[config.mk]
export PLATFORM = asap7
export DESIGN_NAME = lsu_ctrl
export DESIGN_NICKNAME = d
export VERILOG_FILES = /design/src/rtl/lsu_pkg.sv /design/src/rtl/lsu_align.sv /design/src/rtl/lsu_ctrl.sv
export SDC_FILE = /design/constraint.sdc
export NUM_CORES = 1
export LEC_CHECK = 0
export BUFFER_PORTS_ARGS = -buffer_cell BUFx2_ASAP7_75t_R
export CAP_MARGIN = 20
export CORE_AREA = 2.5 2.5 22.9 23.1
export CORNER = WC
export CTS_CLUSTER_DIAMETER = 8
export DETAILED_ROUTE_END_ITERATION = 12
export DIE_AREA = 0 0 25.4 25.6
export PLACE_DENSITY_LB_ADDON = 0.1
export RECOVER_POWER = 25
export SYNTH_ARGS = -nofsm -noshare
export SYNTH_HDL_FRONTEND = slang
export SYNTH_HIERARCHICAL = 1
export SYNTH_MINIMUM_KEEP_SIZE = 0
export SYNTH_SLANG_ARGS = --single-unit
[constraint.sdc]
# times in ps, capacitances in fF
create_clock -name clk -period 810 [get_ports clk]
set_input_delay 40.5 -clock clk [delete_from_list [all_inputs] [get_ports clk]]
set_output_delay 40.5 -clock clk [all_outputs]
set_load 2 [all_outputs]
[src/rtl/lsu_pkg.sv]
// Shared state encoding, funct3/size codes and the size-to-byte-mask helper
// for the load/store unit.
package lsu_pkg;

    typedef enum logic [1:0] {IDLE, ACC0, ACC1, DONE} state_t;

    localparam logic [2:0] LB  = 3'b000;
    localparam logic [2:0] LH  = 3'b001;
    localparam logic [2:0] LW  = 3'b010;
    localparam logic [2:0] LBU = 3'b100;
    localparam logic [2:0] LHU = 3'b101;

    // Store size codes double as the internal access size (load funct3[1:0] matches).
    localparam logic [1:0] SB = 2'b00;
    localparam logic [1:0] SH = 2'b01;
    localparam logic [1:0] SW = 2'b10;

    function automatic logic [3:0] size_to_mask(input logic [1:0] size);
        logic [3:0] m;
        case (size)
            SB:      m = 4'b0001;
            SH:      m = 4'b0011;
            SW:      m = 4'b1111;
            default: m = 4'b0000;
        endcase
        return m;
    endfunction

endpackage

[src/rtl/lsu_align.sv]
// Byte-lane steering: store enables/data spread over two words, and load
// extraction plus sign/zero extension from the two-word read buffer.
module lsu_align
    import lsu_pkg::*;
(
    input  logic [1:0]  off,
    input  logic [1:0]  size,
    input  logic [31:0] st_data,
    input  logic [63:0] rbuf,
    input  logic        uns,
    output logic [7:0]  be8,
    output logic [63:0] wide,
    output logic [31:0] res
);
    logic [4:0]  sh_amt;
    logic [31:0] sh;

    assign sh_amt = {off, 3'b000};
    assign be8    = {4'b0000, size_to_mask(size)} << off;
    assign wide   = {32'h0, st_data} << sh_amt;
    assign sh     = 32'(rbuf >> sh_amt);

    always_comb begin
        res = sh;
        case (size)
            SB:      res = uns ? {24'h0, sh[7:0]}  : {{24{sh[7]}}, sh[7:0]};
            SH:      res = uns ? {16'h0, sh[15:0]} : {{16{sh[15]}}, sh[15:0]};
            default: res = sh;
        endcase
    end

endmodule

[src/rtl/lsu_ctrl.sv]
// Load/store controller: turns one decoded memory op into one or two word
// beats on a req/ack bus, stalling the core until the access completes.
module lsu_ctrl
    import lsu_pkg::*;
#(
    parameter bit MISALIGN_EN = 1'b1
) (
    input  logic        clk,
    input  logic        rst,
    input  logic        req_vld,
    input  logic        mem_wren,
    input  logic [31:0] addr,
    input  logic [31:0] st_data,
    input  logic [2:0]  l_length,
    input  logic        l_unsigned,
    input  logic [1:0]  s_length,
    output logic        stall,
    output logic [31:0] ld_data,
    output logic        done,
    output logic        err,
    output logic        m_req,
    output logic        m_we,
    output logic [29:0] m_addr,
    output logic [31:0] m_wdata,
    output logic [3:0]  m_be,
    input  logic        m_ack,
    input  logic [31:0] m_rdata
);
    state_t      state;
    logic        we_q, uns_q;
    logic [1:0]  off_q, size_q;
    logic [31:0] data_q;
    logic [29:0] waddr_q;
    logic [63:0] rbuf, rbuf_nx;
    logic [1:0]  size_in, off_sel, size_sel;
    logic [31:0] data_sel, res;
    logic        illegal, misal;
    logic [7:0]  be8;
    logic [63:0] wide;

    always_comb begin
        size_in = mem_wren ? s_length : l_length[1:0];
        illegal = mem_wren ? (s_length == 2'b11)
                           : !(l_length inside {LB, LH, LW, LBU, LHU});
        misal   = (size_in == SH && addr[0]) || (size_in == SW && addr[1:0] != 2'b00);
    end

    // In IDLE the lanes come straight from the request so beat 0 can be
    // registered on the accepting edge; afterwards from the latched copy.
    assign off_sel  = (state == IDLE) ? addr[1:0] : off_q;
    assign size_sel = (state == IDLE) ? size_in   : size_q;
    assign data_sel = (state == IDLE) ? st_data   : data_q;

    // Merge the beat arriving now so the final ack can register ld_data directly.
    always_comb begin
        rbuf_nx = rbuf;
        if (state == ACC0) rbuf_nx[31:0]  = m_rdata;
        if (state == ACC1) rbuf_nx[63:32] = m_rdata;
    end

    lsu_align u_align (
        .off     (off_sel),
        .size    (size_sel),
        .st_data (data_sel),
        .rbuf    (rbuf_nx),
        .uns     (uns_q),
        .be8     (be8),
        .wide    (wide),
        .res     (res)
    );

    assign stall = (state == IDLE && req_vld) || state == ACC0 || state == ACC1;

    always_ff @(posedge clk) begin
        if (rst) begin
            state   <= IDLE;
            we_q    <= 1'b0;
            uns_q   <= 1'b0;
            off_q   <= 2'b00;
            size_q  <= 2'b00;
            data_q  <= 32'h0;
            waddr_q <= 30'h0;
            rbuf    <= 64'h0;
            m_req   <= 1'b0;
            m_we    <= 1'b0;
            m_addr  <= 30'h0;
            m_wdata <= 32'h0;
            m_be    <= 4'h0;
            ld_data <= 32'h0;
            done    <= 1'b0;
            err     <= 1'b0;
        end else begin
            done <= 1'b0;
            err  <= 1'b0;
            case (state)
                IDLE: if (req_vld) begin
                    we_q    <= mem_wren;
                    uns_q   <= l_unsigned;
                    off_q   <= addr[1:0];
                    size_q  <= size_in;
                    data_q  <= st_data;
                    waddr_q <= addr[31:2];
                    if (illegal || (!MISALIGN_EN && misal)) begin
                        state <= DONE;
                        done  <= 1'b1;
                        err   <= 1'b1;
                    end else begin
                        state   <= ACC0;
                        m_req   <= 1'b1;
                        m_we    <= mem_wren;
                        m_addr  <= addr[31:2];
                        m_be    <= be8[3:0];
                        m_wdata <= wide[31:0];
                    end
                end
                ACC0: if (m_ack) begin
                    rbuf <= rbuf_nx;
                    if (be8[7:4] != 4'h0) begin
                        state   <= ACC1;
                        m_addr  <= waddr_q + 30'd1;
                        m_be    <= be8[7:4];
                        m_wdata <= wide[63:32];
                    end else begin
                        state <= DONE;
                        m_req <= 1'b0;
                        done  <= 1'b1;
                        if (!we_q) ld_data <= res;
                    end
                end
                ACC1: if (m_ack) begin
                    rbuf  <= rbuf_nx;
                    state <= DONE;
                    m_req <= 1'b0;
                    done  <= 1'b1;
                    if (!we_q) ld_data <= res;
                end
                default: state <= IDLE;
            endcase
        end
    end

endmodule

[asap7_excerpts/config.mk]
# Some lines of asap7/config.mk
# The design's config.mk overrides what is set with ?=.
export DONT_USE_CELLS          = *x1p*_ASAP7* *xp*_ASAP7*
export DONT_USE_CELLS          += SDF* ICG*
export PLACE_DENSITY ?= 0.60
export MIN_ROUTING_LAYER       ?= M2
export MIN_CLK_ROUTING_LAYER   ?= M4
export MAX_ROUTING_LAYER       ?= M7
[asap7_excerpts/tech.lef]
# Some lines of asap7/lef/asap7_tech_1x_201209.lef
LAYER M2
  TYPE ROUTING ;
  DIRECTION HORIZONTAL ;
  WIDTH 0.018 ;
  PITCH 0.045 0.036 ;
END M2
LAYER M3
  TYPE ROUTING ;
  DIRECTION VERTICAL ;
  PITCH 0.036 ;
  WIDTH 0.018 ;
END M3
LAYER M4
  TYPE ROUTING ;
  DIRECTION HORIZONTAL ;
  PITCH 0.048 ;
  WIDTH 0.024 ;
END M4
LAYER M5
  TYPE ROUTING ;
  DIRECTION VERTICAL ;
  PITCH 0.048 ;
  WIDTH 0.024 ;
END M5
LAYER M6
  TYPE ROUTING ;
  DIRECTION HORIZONTAL ;
  PITCH 0.064 ;
  WIDTH 0.032 ;
END M6
LAYER M7
  TYPE ROUTING ;
  DIRECTION VERTICAL ;
  PITCH 0.064 ;
  WIDTH 0.032 ;
  TYPE ROUTING ;
  DIRECTION VERTICAL ;
END M7
# Some lines of asap7/lef/asap7sc7p5t_28_R_1x_220121a.lef
SITE asap7sc7p5t
  CLASS CORE ;
  SIZE 0.054 BY 0.270 ;
END asap7sc7p5t
[asap7_excerpts/setRC.tcl]
# Some lines of asap7/setRC.tcl
# Resistance in kohm and capacitance in fF, per um of wire. Final timing uses extracted values instead.
set_layer_rc -layer M2 -resistance 4.62311E-02 -capacitance 1.84542E-01
set_layer_rc -layer M3 -resistance 3.63251E-02 -capacitance 1.53955E-01
set_layer_rc -layer M4 -resistance 2.03083E-02 -capacitance 1.89434E-01
set_layer_rc -layer M5 -resistance 1.93005E-02 -capacitance 1.71593E-01
set_layer_rc -layer M6 -resistance 1.18619E-02 -capacitance 1.76146E-01
set_layer_rc -layer M7 -resistance 1.25311E-02 -capacitance 1.47030E-01
set_wire_rc -signal -resistance 3.23151E-02 -capacitance 1.73323E-01
set_wire_rc -clock -resistance 5.13971E-02 -capacitance 1.44549E-01
[asap7_excerpts/cells.lib]
/* Parts of the Liberty data used for synthesis and timing (excerpt, values as in the source). It
   holds, for a selection of cell families, the type with the most instances after synthesis of the
   first run. It also covers part of the worst setup path after synthesis of the first run. Delay
   tables are given for some arcs of that path. Where several tables fit an arc's edges, the slowest
   sets its delay; tables that set no delay on this path are left out. Further tables are examples,
   with their first few index points only. All files have the units and conditions of the first.
   Other cells, attributes and tables are omitted. */
/* asap7/lib/NLDM/asap7sc7p5t_AO_RVT_SS_nldm_211120.lib.gz */
library (asap7sc7p5t_AO_RVT_SS_nldm_211120) {
  delay_model : table_lookup;
  capacitive_load_unit (1,ff);
  leakage_power_unit : "1pW";
  time_unit : "1ps";
  voltage_unit : "1V";
  input_threshold_pct_fall : 50;
  input_threshold_pct_rise : 50;
  nom_temperature : 100;
  nom_voltage : 0.63;
  output_threshold_pct_fall : 50;
  output_threshold_pct_rise : 50;
  slew_lower_threshold_pct_fall : 10;
  slew_lower_threshold_pct_rise : 10;
  slew_upper_threshold_pct_fall : 90;
  slew_upper_threshold_pct_rise : 90;
  operating_conditions (PVT_0P63V_100C) {
    process : 1;
    temperature : 100;
    voltage : 0.63;
  }
  cell (AO21x1_ASAP7_75t_R) {
    area : 0.08748;
    leakage_power () {
      value : 1595.57;
    }
    pin (Y) {
      direction : output;
      function : "(A1 * A2) + (B)";
    }
    pin (A1) {
      direction : input;
      capacitance : 0.514506;
    }
    pin (A2) {
      direction : input;
      capacitance : 0.528252;
    }
    pin (B) {
      direction : input;
      capacitance : 0.529141;
    }
  }
}
/* asap7/lib/NLDM/asap7sc7p5t_INVBUF_RVT_SS_nldm_220122.lib.gz */
library (asap7sc7p5t_INVBUF_RVT_SS_nldm_211120) {
  cell (BUFx2_ASAP7_75t_R) {
    area : 0.0729;
    leakage_power () {
      value : 1885.9;
    }
    pin (Y) {
      direction : output;
      function : "A";
    }
    pin (A) {
      direction : input;
      capacitance : 0.5065;
    }
  }
}
/* asap7/lib/NLDM/asap7sc7p5t_OA_RVT_SS_nldm_211120.lib.gz */
library (asap7sc7p5t_OA_RVT_SS_nldm_211120) {
  lu_table_template (delay_template_7x7_x1) {
    variable_1 : input_net_transition;
    variable_2 : total_output_net_capacitance;
  }
  cell (OA211x2_ASAP7_75t_R) {
    area : 0.11664;
    leakage_power () {
      value : 2244.72;
    }
    pin (Y) {
      direction : output;
      function : "(A1 * B * C) + (A2 * B * C)";
    }
    pin (A1) {
      direction : input;
      capacitance : 0.452518;
    }
    pin (A2) {
      direction : input;
      capacitance : 0.481403;
    }
    pin (B) {
      direction : input;
      capacitance : 0.364942;
    }
    pin (C) {
      direction : input;
      capacitance : 0.375156;
    }
  }
  cell (OA22x2_ASAP7_75t_R) {
    area : 0.1458;
    pin (Y) {
      direction : output;
      function : "(A1 * B1) + (A1 * B2) + (A2 * B1) + (A2 * B2)";
      timing () {
        related_pin : "B1";
        timing_sense : positive_unate;
        timing_type : combinational;
        when : "(A1 * !A2 * !B2)";
        cell_rise (delay_template_7x7_x1) {
          index_1 ("5, 10, 20, 40, 80, 160, 320");
          index_2 ("1.44, 2.88, 5.76, 11.52, 23.04, 46.08, 92.16");
          values ( \
            "31.9964, 37.8345, 48.0032, 66.959, 104.087, 177.922, 325.303", \
            "33.4443, 39.2878, 49.4481, 68.424, 105.549, 179.388, 326.771", \
            "36.1435, 41.977, 52.1337, 71.1157, 108.241, 182.081, 329.466", \
            "41.3593, 47.1909, 57.3447, 76.3284, 113.457, 187.303, 334.693", \
            "49.8997, 55.8168, 66.1013, 85.1459, 122.281, 196.122, 343.535", \
            "62.5211, 68.7923, 79.322, 98.3898, 135.605, 209.553, 356.89", \
            "80.2621, 87.0404, 97.939, 117.302, 154.601, 228.611, 376.199" \
          );
        }
      }
    }
    pin (A1) {
      direction : input;
      capacitance : 0.505509;
    }
    pin (A2) {
      direction : input;
      capacitance : 0.543659;
    }
    pin (B1) {
      direction : input;
      capacitance : 0.46075;
    }
    pin (B2) {
      direction : input;
      capacitance : 0.51334;
    }
  }
}
/* asap7/lib/NLDM/asap7sc7p5t_SEQ_RVT_SS_nldm_220123.lib */
library (asap7sc7p5t_SEQ_RVT_SS_nldm_220123) {
  power_lut_template (passive_power_template_7x1) {
    variable_1 : input_transition_time;
  }
  cell (DFFHQNx1_ASAP7_75t_R) {
    area : 0.2916;
    leakage_power () {
      value : 3148.24;
    }
    pin (QN) {
      direction : output;
      function : "IQN";
    }
    pin (CLK) {
      direction : input;
      capacitance : 0.446638;
      internal_power () {
        when : "(!D * !QN)";
        fall_power (passive_power_template_7x1) {
          index_1 ("5, 10");
          values ( \
            "0.451302, 0.449199" \
          );
        }
      }
    }
    pin (D) {
      direction : input;
      capacitance : 0.524726;
    }
    ff (IQN,IQNN) {
      clocked_on : "CLK";
      next_state : "!D";
    }
  }
}
/* asap7/lib/NLDM/asap7sc7p5t_SIMPLE_RVT_SS_nldm_211120.lib.gz */
library (asap7sc7p5t_SIMPLE_RVT_SS_nldm_211120) {
  lu_table_template (delay_template_7x7_x1) {
    variable_1 : input_net_transition;
    variable_2 : total_output_net_capacitance;
  }
  cell (AND3x1_ASAP7_75t_R) {
    area : 0.08748;
    pin (Y) {
      direction : output;
      function : "(A * B * C)";
      timing () {
        related_pin : "A";
        timing_sense : positive_unate;
        timing_type : combinational;
        cell_fall (delay_template_7x7_x1) {
          index_1 ("5, 10, 20, 40, 80, 160, 320");
          index_2 ("0.72, 1.44, 2.88, 5.76, 11.52, 23.04, 46.08");
          values ( \
            "20.3433, 24.3182, 31.5829, 45.6314, 73.5266, 129.198, 240.483", \
            "22.1466, 26.0418, 33.3103, 47.3759, 75.2738, 130.938, 242.223", \
            "25.5733, 29.5653, 36.8528, 50.918, 78.8124, 134.488, 245.773", \
            "31.5268, 35.6471, 42.928, 56.9762, 84.9954, 140.314, 251.56", \
            "39.0155, 43.3676, 50.9563, 65.2074, 92.8051, 148.729, 260.008", \
            "48.3919, 53.1003, 61.0556, 75.4453, 103.541, 159.415, 270.581", \
            "59.8164, 65.1734, 73.7563, 88.4899, 116.659, 172.32, 283.826" \
          );
        }
      }
    }
    pin (A) {
      direction : input;
      capacitance : 0.548668;
    }
    pin (B) {
      direction : input;
      capacitance : 0.511133;
    }
    pin (C) {
      direction : input;
      capacitance : 0.510343;
    }
  }
  cell (NAND2x1_ASAP7_75t_R) {
    area : 0.08748;
    leakage_power () {
      value : 1019.9;
    }
    pin (Y) {
      direction : output;
      function : "(!A) + (!B)";
    }
    pin (A) {
      direction : input;
      capacitance : 0.924899;
    }
    pin (B) {
      direction : input;
      capacitance : 0.924444;
    }
  }
}
; Word level (Yosys, flattened, before mapping)
; Index checks and enable logic that the tools add are counted.
[classes]
div_mod_pow = 0
bitwise_logic = 2
n_shift = 3
reduce_logical = 21
n_addsub = 1
multipliers = 0
eq_ne = 15
n_lt_le_gt_ge = 0
mux = 49
[op_table]
columns = operator, n
row1 = 2-to-1 mux 32 bit, 13
row2 = case mux 32 bit (2 select lines), 3
row3 = 2-to-1 mux 30 bit, 4
row4 = << shifter 32 x 5 -> 64 bit, 1
row5 = right shift 64 x 5 -> 32 bit, 1
row6 = case mux 30 bit (2 select lines), 1
row7 = "adder 30 x 1 -> 30 bit, second input constant", 1
row8 = 2-to-1 mux 4 bit, 4
row9 = 2-to-1 mux 2 bit, 7
row10 = 2-to-1 mux 1 bit, 12
row11 = case mux 4 bit (3 select lines), 1
row12 = "inequality test 2 bit, second input constant", 5
row13 = case mux 4 bit (2 select lines), 1
row14 = << shifter 4 x 2 -> 8 bit, 1
row15 = "== test 2 bit, second input constant", 3
row16 = "== test 3 bit, second input constant", 2
row17 = case mux 1 bit (3 select lines), 2
row18 = case mux 2 bit (3 select lines), 1
row19 = AND reduction 3 bit, 2
row20 = AND reduction 6 bit, 1
row21 = AND reduction 5 bit, 1
row22 = nonzero test 5 bit, 1
row23 = "== test 2 x 1 -> 1 bit, second input constant", 2
row24 = logical NOT 2 bit, 2
row25 = 14 further kinds, 19
[word_totals]
latchBits = 0
inputBits = 107
ramBits = 0
out_inout_bits = 103
mem_count = 0
wordCells = 107
reg_bits = 236
romBits = 0

; Depth between registers and ports, before layout
; Gate-level depths: netlist of the first run.
[logic_depth]
word_depth = 9
depth_mapped = 20
ltp_nobuf = 13

; Cells and area by module
; Netlist of the first run, hierarchy kept.
[by_module_without_submodules]
columns = mod, n_inst, area_each_um2, seq_area_each_um2, cells_each
row1 = lsu_ctrl, 1, 185.720, 68.818, 1566
row2 = lsu_align, 1, 35.182, 0.000, 363

; Worst setup path after synthesis of the first run
; OpenSTA, ideal clock, no wires.
[synth_timing]
path_kind = register -> register
start = reg state[0]
end = reg m_addr[1]
period_less_slack_ps = 932.9
t_arrival_ps = 904.7
t_required_ps = 781.9
stages_incl_launch_ff = 21
n_path_buf = 9
setup_slack_ps = -122.9
setup_time_ps = 28.1
cell_sequence = DFFHQNx1 -> BUFx2 -> NAND2x1 -> BUFx2 -> BUFx2 -> NAND2x1 -> OA21x2 -> BUFx6f -> BUFx3 -> BUFx2 -> AND3x1 -> OA21x2 -> AO21x1 -> OR4x1 -> NAND3x1 -> OA22x2 -> BUFx2 -> BUFx2 -> BUFx2 -> AO21x1 -> AND2x2
[synth_via]
elab_cells_between_ends = 17
classes_between = eq/ne: 7 / shift: 1 / mux: 4 / reduce/logical: 5
[synth_lines]
columns = element, line
row1 = from (decl), lsu_ctrl.sv:29  ; state_t state;
row2 = from (signal assigned), lsu_ctrl.sv:76  ; state <= IDLE;
row3 = from (signal assigned), lsu_ctrl.sv:104  ; state <= DONE;
row4 = from (signal assigned), lsu_ctrl.sv:108  ; state <= ACC0;
row5 = logical NOT 2 bit, lsu_ctrl.sv:50  ; assign off_sel = (state == IDLE) ? addr[1:0] : off_q;
row6 = 2-to-1 mux 2 bit, lsu_ctrl.sv:50
row7 = net off_sel[0], lsu_ctrl.sv:35  ; logic [1:0] size_in, off_sel, size_sel;
row8 = << shifter 4 x 2 -> 8 bit, lsu_align.sv:19  ; assign be8 = {4'b0000, size_to_mask(size)} << off;
row9 = net be8[4], lsu_ctrl.sv:38  ; logic [7:0] be8;
row10 = nonzero test 4 bit, lsu_ctrl.sv:118  ; if (be8[7:4] != 4'h0) begin
row11 = inequality test 2 x 1 -> 1 bit (no source line), --
row12 = AND reduction 5 bit (no source line), --
row13 = to (signal assigned), lsu_ctrl.sv:111  ; m_addr <= addr[31:2];
row14 = to (signal assigned), lsu_ctrl.sv:120  ; m_addr <= waddr_q + 30'd1;
row15 = to (decl), lsu_ctrl.sv:23  ; output logic [29:0] m_addr,
; The timed path passes the listed nets, and every way through them passes these cells.
; A chain may end at the register's enable or synchronous reset.

; Worst setup path in the final report of the first run
[layout_timing]
start = reg state[1]
end = reg ld_data[29]
[layout_via]
elab_chain_len = 9
elab_cells_between_ends = 27
classes_between = eq/ne: 7 / shift: 2 / mux: 13 / reduce/logical: 5
[layout_rtl]
columns = element, line
row1 = logical NOT 2 bit (*), lsu_ctrl.sv:50
row2 = 2-to-1 mux 2 bit (*), lsu_ctrl.sv:50
row3 = net off_sel[0], lsu_ctrl.sv:35
row4 = right shift 64 x 5 -> 32 bit (*), lsu_align.sv:21  ; assign sh = 32'(rbuf >> sh_amt);
row5 = 2-to-1 mux 32 bit (on tied branches), "lsu_align.sv:27, lsu_align.sv:26"
row6 = case mux 32 bit (2 select lines) (*), lsu_align.sv:25  ; case (size)
row7 = net res[29], lsu_ctrl.sv:36  ; logic [31:0] data_sel, res;
row8 = 2-to-1 mux 32 bit (*), "lsu_ctrl.sv:127, lsu_ctrl.sv:135"
row9 = 2-to-1 mux 32 bit, lsu_ctrl.sv:118
row10 = 2-to-1 mux 32 bit, lsu_ctrl.sv:116  ; ACC0: if (m_ack) begin
row11 = case mux 32 bit (2 select lines) (*), lsu_ctrl.sv:95  ; case (state)
row12 = to (signal assigned), lsu_ctrl.sv:127  ; if (!we_q) ld_data <= res;
row13 = to (signal assigned), lsu_ctrl.sv:135  ; if (!we_q) ld_data <= res;
row14 = to (decl), lsu_ctrl.sv:18  ; output logic [31:0] ld_data,
; The timed path passes the listed nets; every way through them passes the cells marked *. The select of a mux whose other input is x is not followed.

; Use of the excerpt's cells after synthesis of the first run
[synth_cells_by_type]
columns = cell, n, total_area_um2
row1 = BUFx2, 378, 27.556
row2 = OA211x2, 252, 29.393
row3 = DFFHQNx1, 236, 68.818
row4 = NAND2x1, 208, 18.196
row5 = AO21x1, 198, 17.321
row6 = AND3x1, 60, 5.249
row7 = OA22x2, 1, 0.146
row8 = other types (30), 596, 54.223
row9 = all cells, 1929, 220.902

; Cell delays on the worst setup path before layout of the first run
; OpenSTA, ideal clock, no wires.
[synth_path_start]
path_kind = register -> register
launch_clk_at_ps = 0.0
[synth_arcs]
columns = cell, arc, edges, input_transition_ps, load_cap_fF, cell_delay_ps
row1 = DFFHQNx1, CLK->QN, rise->fall, 0.0, 0.51, 64.7
row2 = BUFx2, A->Y, fall->fall, 27.8, 6.39, 49.8
row3 = NAND2x1, B->Y, fall->rise, 38.6, 1.50, 29.3
row4 = BUFx2, A->Y, rise->rise, 43.6, 5.88, 53.0
row5 = BUFx2, A->Y, rise->rise, 47.4, 9.24, 64.9
row6 = NAND2x1, B->Y, rise->fall, 70.9, 0.53, 19.7
row7 = OA21x2, B->Y, fall->fall, 22.7, 5.21, 42.1
row8 = BUFx6f, A->Y, fall->fall, 36.5, 5.20, 37.2
row9 = BUFx3, A->Y, fall->fall, 16.6, 4.65, 35.7
row10 = BUFx2, A->Y, fall->fall, 22.9, 4.68, 43.6
row11 = AND3x1, A->Y, fall->fall, 30.4, 0.54, 27.7
row12 = OA21x2, A2->Y, fall->fall, 11.8, 0.53, 34.7
row13 = AO21x1, B->Y, fall->fall, 13.3, 1.01, 35.2
row14 = OR4x1, C->Y, fall->fall, 18.2, 2.47, 71.9
row15 = NAND3x1, C->Y, fall->rise, 40.2, 1.87, 41.0
row16 = OA22x2, B1->Y, rise->rise, 49.3, 1.01, 41.6
row17 = BUFx2, A->Y, rise->rise, 16.8, 5.00, 41.1
row18 = BUFx2, A->Y, rise->rise, 41.0, 5.13, 49.8
row19 = BUFx2, A->Y, rise->rise, 42.3, 7.38, 57.5
row20 = AO21x1, A2->Y, rise->rise, 57.8, 0.49, 36.5
row21 = AND2x2, B->Y, rise->rise, 15.6, 0.52, 27.9
[synth_capture]
t_arrival_ps = 904.7
t_required_ps = 781.9
setup_slack_ps = -122.9

==> out/results.ini, run 1 <==
[critical_path]
slowest_stage=INVx5
crit_chain=NAND2x2 > OA21x2 > BUFx5 > INVx5 > AOI21x1 > AOI211x1 > BUFx2 > OR3x1 > OA211x2
setup.worst_path.start=state[1]$_SDFFE_PP0P_
r2r_start=state[1]$_SDFFE_PP0P_
cp-end-kind=flip-flop
worstPathRequired_ps=949
worst-setup-path-type=flip-flop to flip-flop
arrival_ps=916
slowest_delay_ps=115
startpoint_type=flip-flop
cp_max_fo=102

[global_route]
grt_pass1_wl_um=8262
grt_start_max_net_pins=103
grt_util_m2_pct=20.96
track_usage_pct=9.775
grt_overflow_total=0
gr-usage-m3_pct=20.72
grt_use_m4_pct=2.761
grt_pass1_vias=14940
grt-busiest-layer=M2

[cells_and_area]
num_antenna_cells=0
stdcell_count=2237
regArea_um2=66.51
area_growth_pct=10.93
n_fill_cell=2313
final_layout_size_suffix_gt1_share_pct=51.46
multi_input_area_um2=114.4
fin_nets=2180

[placement]
place_ws_ps=44.78
port_buffers=209
dp.cells=1905
dp_hpwl_um=3876
routabilityCongestion=0.5511

[pwr]
p_leak_uw=2.968
power.density_nw_per_um2=4199
vdd_ir_drop_max_mv=1.361

[clock_tree]
clock_path_buffers=3
htreeDepth=1
cts_tree=built
clk_pin_slew_ps=22
cts_sinks=228
cts_buffers=30
clk_latency_ps=154
root_buffer=BUFx4
cts_setup_buffers=0

[detailed_routing]
finalWirelength_um=5575
via_per_inst=7.465
drt_iter0_drc=450
postRouteAntennaNets=0
drc_errors=0
wl_per_cell_um=2.492
drt_first_pass_iters=4
num_vias=16700

[timing]
layout_min_cycle_time_ps=777.6
rsz0062_at_grt=false
finalSetupViolations=0
skew_ps=13.34
drv_slew=0
finalSetupTns_ps=0
setup_ws_ps=32.42
hold_violations=0
post-route-period-util_pct=96.00
hold_slack_ps=11.60
worstMarginPinSlew_ps=244.5
clock.fmax_mhz=1286
slew_headroom_pct=23.61

[status]
outcome=finished, final reports clean

[die]
fp.coreArea_um2=412.3
die_w_um=25.40
die_area_um2=650.2
die_h_um=25.60
io_pins=210
placementRows=75
initial_core_util_pct=52.14

[job]
max_cap_viol_count=0

[hold_path]
min_from=addr[11]
min_path_type=primary input to flip-flop

[synth]
syn_inst=1881
syn_area_per_cell_um2=0.1143
syn_area_um2=215.0
yosysWarnings=33

[layer usage]
layer / routed length, um / vias to the layer above
M1: - / 6551
M2: 2058 / 9055
M3: 2774 / 906
M4: 477 / 186
M5: 265 / 2
M6: 0 / 0
M7: 0 / -
[power breakdown]
part           total, uW  internal, uW  switching, uW  leakage [uW]
clock network        229           133           95.6         0.135
registers            344           321           22.4         0.624
logic                429           217            210          2.21
[layout by cell type (no fill, tap or decap), drive strengths merged]
master	count
BUF	578
OA211	244
DFFHQN	228
NAND2	200
AO21	198
INV	132
AND2	97
NOR2	69
OA21	68
AND3	60
OR2	46
OR3	41
AOI21	25
AO22	18
AOI211	16
OAI21	11
OR4	11
AO211	9
TIELO	9
XNOR2	7
XOR2	6
AO32	4
AO221	4
OR5	3
NAND3	1
OAI22	1
OA22	1
[stage by stage]
| step | total power, uW | util [%] | cell area, um2 |
|---|---|---|---|
| 2_1_floorplan | 727.9 | - | 216.2 |
| 3_3_place_gp | 754.4 | 51.02 | 210.3 |
| 6_report | 1001 | 57.84 | 238.5 |
| 4_1_cts | 1001 | 57.38 | 236.5 |
| 3_5_place_dp | 756.6 | 51.02 | 210.3 |
| 5_1_grt | 1036 | 57.84 | 238.5 |
[final cells by class]
cell class              count  area share (%)
tie cells                   9          0.1651
inverters                 132           2.482
clock buffers              46           3.045
repair buffers            532           16.59
flip-flops and latches    228           27.89
multi-input cells        1140           47.99
well taps                 150           1.834
[worst max-delay path: cells and delay by family, from the launching register on]
family | cells | cell delay (ps)
flip-flops | 1 | 101
AND/OR/NAND/NOR | 2 | 106
buffers and inverters | 3 | 310
AO/OA/AOI/OAI | 4 | 202
[state kept, by name, indices dropped and copies added, names as in the netlist]
signal and flops:
state 2, data_q 32, m_req 1, off_q 2
err 1, m_be 4, m_addr 30, uns_q 1
size_q 2, m_we 1, we_q 1, m_wdata 32
done 1, rbuf 56, waddr_q 30, ld_data 32
[path summary, 6_finish.rpt]
| kind | end | slack (ps) | cells after the start |
|---|---|---|---|
| setup reg to reg | ld_data[29]$_SDFFE_PP0P_ | 32 | 9 |
| hold / removal | m_addr[9]$_SDFFE_PP0P_ | 12 | 6 |
| hold reg to reg | m_addr[6]$_SDFFE_PP0P_ | 85 | 1 |
| setup / recovery | ld_data[29]$_SDFFE_PP0P_ | 32 | 9 |
[what timing repair did]
item                                   CTS  global route
setup endpoints to repair                0            24
hold buffers                           260            26
resized for setup                        0             1
endpoints found under the hold margin  159            28
No activity file was read; power rests on OpenSTA's default activity.
==> run 2: changes to the inputs <==
- CTS_BUF_LIST: not set -> BUFx4_ASAP7_75t_R BUFx8_ASAP7_75t_R BUFx16f_ASAP7_75t_R
==> out/results.ini, run 2 (same netlist as run 1, synthesis figures left out) <==
[status]
outcome=finished, final reports clean  ; unchanged

[placement]
routabilityCongestion=0.5511  ; unchanged
placed_cell_area_um2=210.3  ; unchanged
port_buffers=209  ; unchanged
place_ws_ps=44.78  ; unchanged
dp_hpwl_um=3876  ; unchanged

[die]
die_area_um2=650.2  ; unchanged
fp.coreArea_um2=412.3  ; unchanged
initial_core_util_pct=52.14  ; unchanged
io_pins=210  ; unchanged
die_w_um=25.40  ; unchanged
placementRows=75  ; unchanged
die_h_um=25.60  ; unchanged

[timing]
hold_violations=0  ; unchanged
clock.fmax_mhz=1268  ; was 1286 MHz
drv_slew=0  ; unchanged
finalSetupViolations=0  ; unchanged
post-route-period-util_pct=97.35  ; was 96.00%
slew_headroom_pct=21.32  ; was 23.61%
finalSetupTns_ps=0  ; unchanged
worstMarginPinSlew_ps=251.8  ; was 244.5 ps
hold_slack_ps=11.13  ; was 11.60 ps
skew_ps=15.63  ; was 13.34 ps
layout_min_cycle_time_ps=788.6  ; was 777.6 ps
setup_ws_ps=21.43  ; was 32.42 ps

[cells_and_area]
largest_reg_flops=56  ; unchanged
mostFrequentLayoutCells=510 x BUFx2, 244 x OA211x2, 226 x DFFHQNx1  ; was 517 x BUFx2, 244 x OA211x2, 226 x DFFHQNx1
final_common_cell=BUFx2  ; unchanged
fin_area_um2=238.4  ; was 238.5 um2
fin_nets=2180  ; unchanged
largest_register=rbuf  ; unchanged
num_antenna_cells=0  ; unchanged
area_growth_pct=10.91  ; was 10.93%
final_layout_size_suffix_gt1_share_pct=51.46  ; unchanged

[critical_path]
path_delay_family=buffers and inverters  ; unchanged
slowest_stage=BUFx5  ; was INVx5
cp_max_fo=102  ; unchanged
crit_chain=NAND2x2 > OA21x2 > BUFx5 > CKINVDCx5p33 > AOI21x1 > AOI211x1 > BUFx2 > OR3x1 > OA211x2  ; was NAND2x2 > OA21x2 > BUFx5 > INVx5 > AOI21x1 > AOI211x1 > BUFx2 > OR3x1 > OA211x2
arrival_ps=925  ; was 916 ps
cp-end-kind=flip-flop  ; unchanged
worst-setup-path-type=flip-flop to flip-flop  ; unchanged
startpoint_type=flip-flop  ; unchanged
worstPathRequired_ps=947  ; was 949 ps
cp_num_buf_inv=3  ; unchanged
slowest_delay_ps=111  ; was 115 ps

[global_route]
grt_pass1_vias=14940  ; about the same
track_usage_pct=9.764  ; was 9.775%
grt-busiest-layer=M2  ; unchanged
grt_start_max_net_pins=103  ; unchanged
grt_overflow_total=0  ; unchanged
grt_util_m2_pct=20.96  ; about the same
grt_pass1_wl_um=8259  ; was 8262 um
gr-usage-m3_pct=20.72  ; unchanged
grt_use_m4_pct=2.690  ; was 2.761%

[clock_tree]
clock_path_buffers=3  ; unchanged
root_buffer=BUFx4  ; unchanged
clk_latency_ps=155  ; was 154 ps
cts_tree=built  ; unchanged
cts_sinks=228  ; unchanged
htreeDepth=1  ; unchanged
clk_pin_slew_ps=22  ; about the same
cts_setup_buffers=0  ; unchanged
cts_buffers=30  ; unchanged

[pwr]
clockPowerShare_pct=22.2  ; was 22.8%
combPwrFrac_pct=43.2  ; was 42.8%
finalPower_uw=994.4  ; was 1001 uW
internal_power_uw=663.7  ; was 670.6 uW
vdd_ir_drop_max_mv=1.340  ; was 1.361 mV
switching_power_uw=327.8  ; was 327.7 uW
switching_share_pct=32.96  ; was 32.73%
seq_power_share_pct=34.6  ; was 34.4%
p_leak_uw=2.962  ; was 2.968 uW
power.density_nw_per_um2=4171  ; was 4199 nW/um2

[detailed_routing]
drc_errors=0  ; unchanged
via_per_inst=7.527  ; was 7.465
finalWirelength_um=5581  ; was 5575 um
drt_first_pass_iters=4  ; unchanged
drt_iter0_drc=453  ; was 450
wl_per_cell_um=2.495  ; was 2.492 um
postRouteAntennaNets=0  ; unchanged
num_vias=16840  ; was 16700

[job]
max_cap_viol_count=0  ; unchanged

[hold_path]
min_path_type=primary input to flip-flop  ; unchanged

run 2: final cells by class:
class | instances | area [um2]
Clock buffer | 42 | 6.765
Clock inverter | 4 | 0.2333
Fill cell | 2306 | 173.8
Inverter | 132 | 6.138
Multi-Input combinational cell | 1140 | 114.4
Sequential cell | 228 | 66.51
Tap cell | 150 | 4.374
Tie cell | 9 | 0.3937
Timing Repair Buffer | 532 | 39.57
run 2: worst paths after layout:
path,from,end,slack (ps),cells past startpoint
setup / recovery,state[1]$_SDFFE_PP0P_,ld_data[26]$_SDFFE_PP0P_,21,9
hold / removal,addr[31],m_addr[29]$_SDFFE_PP0P_,11,5
setup reg to reg,state[1]$_SDFFE_PP0P_,ld_data[26]$_SDFFE_PP0P_,21,9
hold reg to reg,m_addr[6]$_SDFFE_PP0P_,m_addr[6]$_SDFFE_PP0P_,85,1
run 2: through the flow:
stage	instances	util, %
finish	2237	57.83
global route	2237	57.83
CTS	2212	57.33
detailed placement	1905	51.02
global placement	1905	51.02
floorplan	1889	-
run 2: timing repair:
item                                    CTS  global route
endpoints found under the setup margin    0            24
hold buffers                            261            25
resized for setup                         0             2
hold endpoints to repair                159            25
run 2: power by group through the flow:
stage	registers [uW]	clock network, uW	logic [uW]
2_1_floorplan	350	0	378
3_3_place_gp	352	0	402
3_5_place_dp	353	0	404
4_1_cts	344	223	427
5_1_grt	346	233	450
6_report	344	221	429
run 2: worst register-to-register path, delay by kind of cell (launching register included):
family | cells | stage delay [ps]
flops | 1 | 101
compound gates | 4 | 248
buf+inv | 3 | 314
simple gates | 2 | 110
run 2: metal layers:
layer | up-vias | wire [um]
M4 | 187 | 493
M6 | 0 | 0
M1 | 6551 | -
M2 | 9172 | 2035
M7 | - | 0
M3 | 923 | 2788
M5 | 4 | 262
==> run 3: changes to the inputs <==
- CORE_AREA: 2.5 2.5 22.9 23.1 -> 2.5 2.5 21.7 21.9
- DIE_AREA: 0 0 25.4 25.6 -> 0 0 24.2 24.4
- SYNTH_HIERARCHICAL: 1 -> not set
- SYNTH_MINIMUM_KEEP_SIZE: 0 -> not set
- clock period: 810 -> 890 ps (I/O delays scaled with it)
==> out/results.ini, run 3 <==
[status]
outcome=finished, final reports clean  ; unchanged

[detailed_routing]
via_per_inst=8.151  ; was 7.527
drt_iter0_drc=491  ; was 453
drt_first_pass_iters=4  ; unchanged
wl_m2_um=2288  ; was 2035 um
finalWirelength_um=5957  ; was 5581 um
dr_wl_m3_um=2616  ; was 2788 um
postRouteAntennaNets=0  ; unchanged
drc_errors=0  ; unchanged
num_vias=18010  ; was 16840
m4_length_um=877  ; was 493 um
wl_per_cell_um=2.697  ; was 2.495 um

[synth]
yosys-top-cells-area=DFFHQNx1 31%, OA211x2 13%, BUFx2 11%
synth_most_common_cell=BUFx2
synth_cell_types=30
yosysTopAreaCell=DFFHQNx1
synthFlopType=DFFHQNx1
syn-num-nets=1939
yosysWarnings=1  ; was 33
synth-seq-cells=228
syn_inst=1832  ; was 1881
syn_area_um2=215.0  ; about the same
synthTopCellsByCount=331 x BUFx2, 236 x OA211x2, 228 x DFFHQNx1, 194 x NAND2x1, 161 x INVx1
synth_top_area_share_pct=30.92
yosysSeqAreaShare_pct=30.92
async_flop_share_pct=0
syn_area_per_cell_um2=0.1174  ; was 0.1143 um2

[clock_tree]
htreeDepth=1  ; unchanged
cts_tree=built  ; unchanged
cts-resized-gates=0  ; unchanged
clk_pin_slew_ps=24  ; was 22 ps
clock_path_buffers=3  ; unchanged
cts_sinks=228  ; unchanged
clk_latency_ps=157  ; was 155 ps
root_buffer=BUFx4  ; unchanged
cts_buffers=30  ; unchanged

[critical_path]
worst-setup-path-type=flip-flop to flip-flop  ; unchanged
crit_chain=BUFx2 > INVx2 > BUFx2 > AOI22x1 > NOR2x1 > NAND2x1 > AND4x1 > AOI211x1  ; was NAND2x2 > OA21x2 > BUFx5 > CKINVDCx5p33 > AOI21x1 > AOI211x1 > BUFx2 > OR3x1 > OA211x2
cp-end-kind=flip-flop  ; unchanged
slowest_delay_ps=123  ; was 111 ps
cp_max_fo=43  ; was 102
worstPathRequired_ps=1032  ; was 947 ps
ff2ff_path_depth=8  ; was 9
slowest_stage=BUFx2  ; was BUFx5
cp_common_cell=BUFx2
startpoint_type=flip-flop  ; unchanged
arrival_ps=883  ; was 925 ps

[cells_and_area]
fin_nets=2151  ; was 2180
n_fill_cell=2008  ; was 2306
largest_reg_flops=56  ; unchanged
final_layout_size_suffix_gt1_share_pct=47.07  ; was 51.46%
area_growth_pct=12.28  ; was 10.91%
num_antenna_cells=0  ; unchanged
mostFrequentLayoutCells=504 x BUFx2, 236 x OA211x2, 226 x DFFHQNx1  ; was 510 x BUFx2, 244 x OA211x2, 226 x DFFHQNx1
final_common_cell=BUFx2  ; unchanged
largest_register=rbuf  ; unchanged

[timing]
setup_ws_ps=148.8  ; was 21.43 ps
clock.fmax_mhz=1349  ; was 1268 MHz
skew_ps=15.87  ; was 15.63 ps
hold_violations=0  ; unchanged
slew_headroom_pct=12.05  ; was 21.32%
rsz0062_at_grt=false
finalSetupViolations=0  ; unchanged
worstMarginPinSlew_ps=281.4  ; was 251.8 ps
finalSetupTns_ps=0  ; unchanged
post-route-period-util_pct=83.28  ; was 97.35%
drv_slew=0  ; unchanged
layout_min_cycle_time_ps=741.2  ; was 788.6 ps

[die]
die_h_um=24.40  ; was 25.60 um
placementRows=71  ; was 75
initial_core_util_pct=58.67  ; was 52.14%
fp.coreArea_um2=366.5  ; was 412.3 um2
die_w_um=24.20  ; was 25.40 um
io_pins=210  ; unchanged
die_area_um2=590.5  ; was 650.2 um2

[hold_path]
min_path_type=primary input to flip-flop  ; unchanged
hold_depth=6  ; was 5

[placement]
place_ws_ps=184.2  ; was 44.78 ps
routabilityCongestion=0.5895  ; was 0.5511
dp_hpwl_um=4157  ; was 3876 um
port_buffers=209  ; unchanged

[pwr]
vdd_ir_drop_max_mv=1.233  ; was 1.340 mV
power.density_nw_per_um2=3852  ; was 4171 nW/um2
p_leak_uw=2.865  ; was 2.962 uW

[job]
max_cap_viol_count=0  ; unchanged

[global_route]
grt_pass1_wl_um=8743  ; was 8259 um
grt_start_max_net_pins=110  ; was 103
track_usage_pct=11.43  ; was 9.764%
grt_overflow_total=0  ; unchanged
grt_pass1_vias=15220  ; was 14940

## run 3: changes by cell type in the layout (fill, tap and decap cells not counted), moves of 17 or more
cell	delta
AND2x2	-51
AO221x1	+25
AND3x1	+22
OR3x1	+20
NOR2x1	-55
OAI21x1	+17
AOI221x1	+24
AO21x1	-43
INVx1	+31
## run 3: routing by layer
layer / global-route usage [%] / part of all wire, %
M7: 0 / 0
M6: 0 / 0
M5: 2.208 / 2.9
M4: 3.741 / 15
M3: 20.87 / 44
M2: 28.84 / 38
## run 3: path summary, 6_finish.rpt
check	slack [ps]	from	end
worst max-delay path	149	state[1]$_SDFFE_PP0P_	m_wdata[17]$_SDFFE_PP0P_
worst min-delay path	12	rst	m_we$_SDFFE_PP0P_
worst max register to register	149	state[1]$_SDFFE_PP0P_	m_wdata[17]$_SDFFE_PP0P_
worst min register to register	86	m_addr[18]$_SDFFE_PP0P_	m_addr[18]$_SDFFE_PP0P_
## run 3: where the power goes
| part | switching (uW) | internal (uW) |
|---|---|---|
| logic | 197 | 183 |
| clock network | 89.2 | 145 |
| registers | 21.6 | 292 |
| total | 307 | 620 |
## run 3: layout make-up
| class | count | area [um2] | area share [%] |
|---|---|---|---|
| multi-input cells | 1108 | 117.0 | 48.48 |
| flip-flops and latches | 228 | 66.51 | 27.55 |
| repair buffers | 515 | 37.88 | 15.69 |
| clock buffers | 53 | 8.617 | 3.569 |
| inverters | 161 | 7.115 | 2.947 |
| well taps | 142 | 4.141 | 1.715 |
| clock inverters | 2 | 0.1166 | 0.04831 |
## run 3: timing repair
item / 4_1_cts / 5_1_grt
hold buffers: 261 / 9
endpoints found under the hold margin: 144 / 9
setup endpoints to repair: 0 / 0
setup buffers: 0 / 0
## run 3: per-stage QoR
stage	power, uW	std cells	util [%]	hold WS (ps)	instance area [um2]
after detailed placement	678.3	1884	58.12	84.67	213.0
after global placement	676.6	1884	58.12	85.59	213.0
after global routing	957.9	2209	65.88	0.3222	241.4
final	929.9	2209	65.88	12.08	241.4
after CTS	926.0	2200	65.70	0.1179	240.8
after floorplan	636.4	1832	-	77.34	215.0
## run 3: cells by family after synthesis
logic type	synth area share, %
XOR/XNOR	0.9900
AO/OA/AOI/OAI	34.11
flip-flops	30.92
AND/OR/NAND/NOR	19.32
buffers and inverters	14.66
## run 3: worst max-delay path, delay by kind of cell (launching register included)
family | cells | cell delay [ps]
buffers and inverters | 3 | 271
and+or+nand+nor | 3 | 205
DFF | 1 | 94
AOI/OAI and AO/OA | 2 | 136
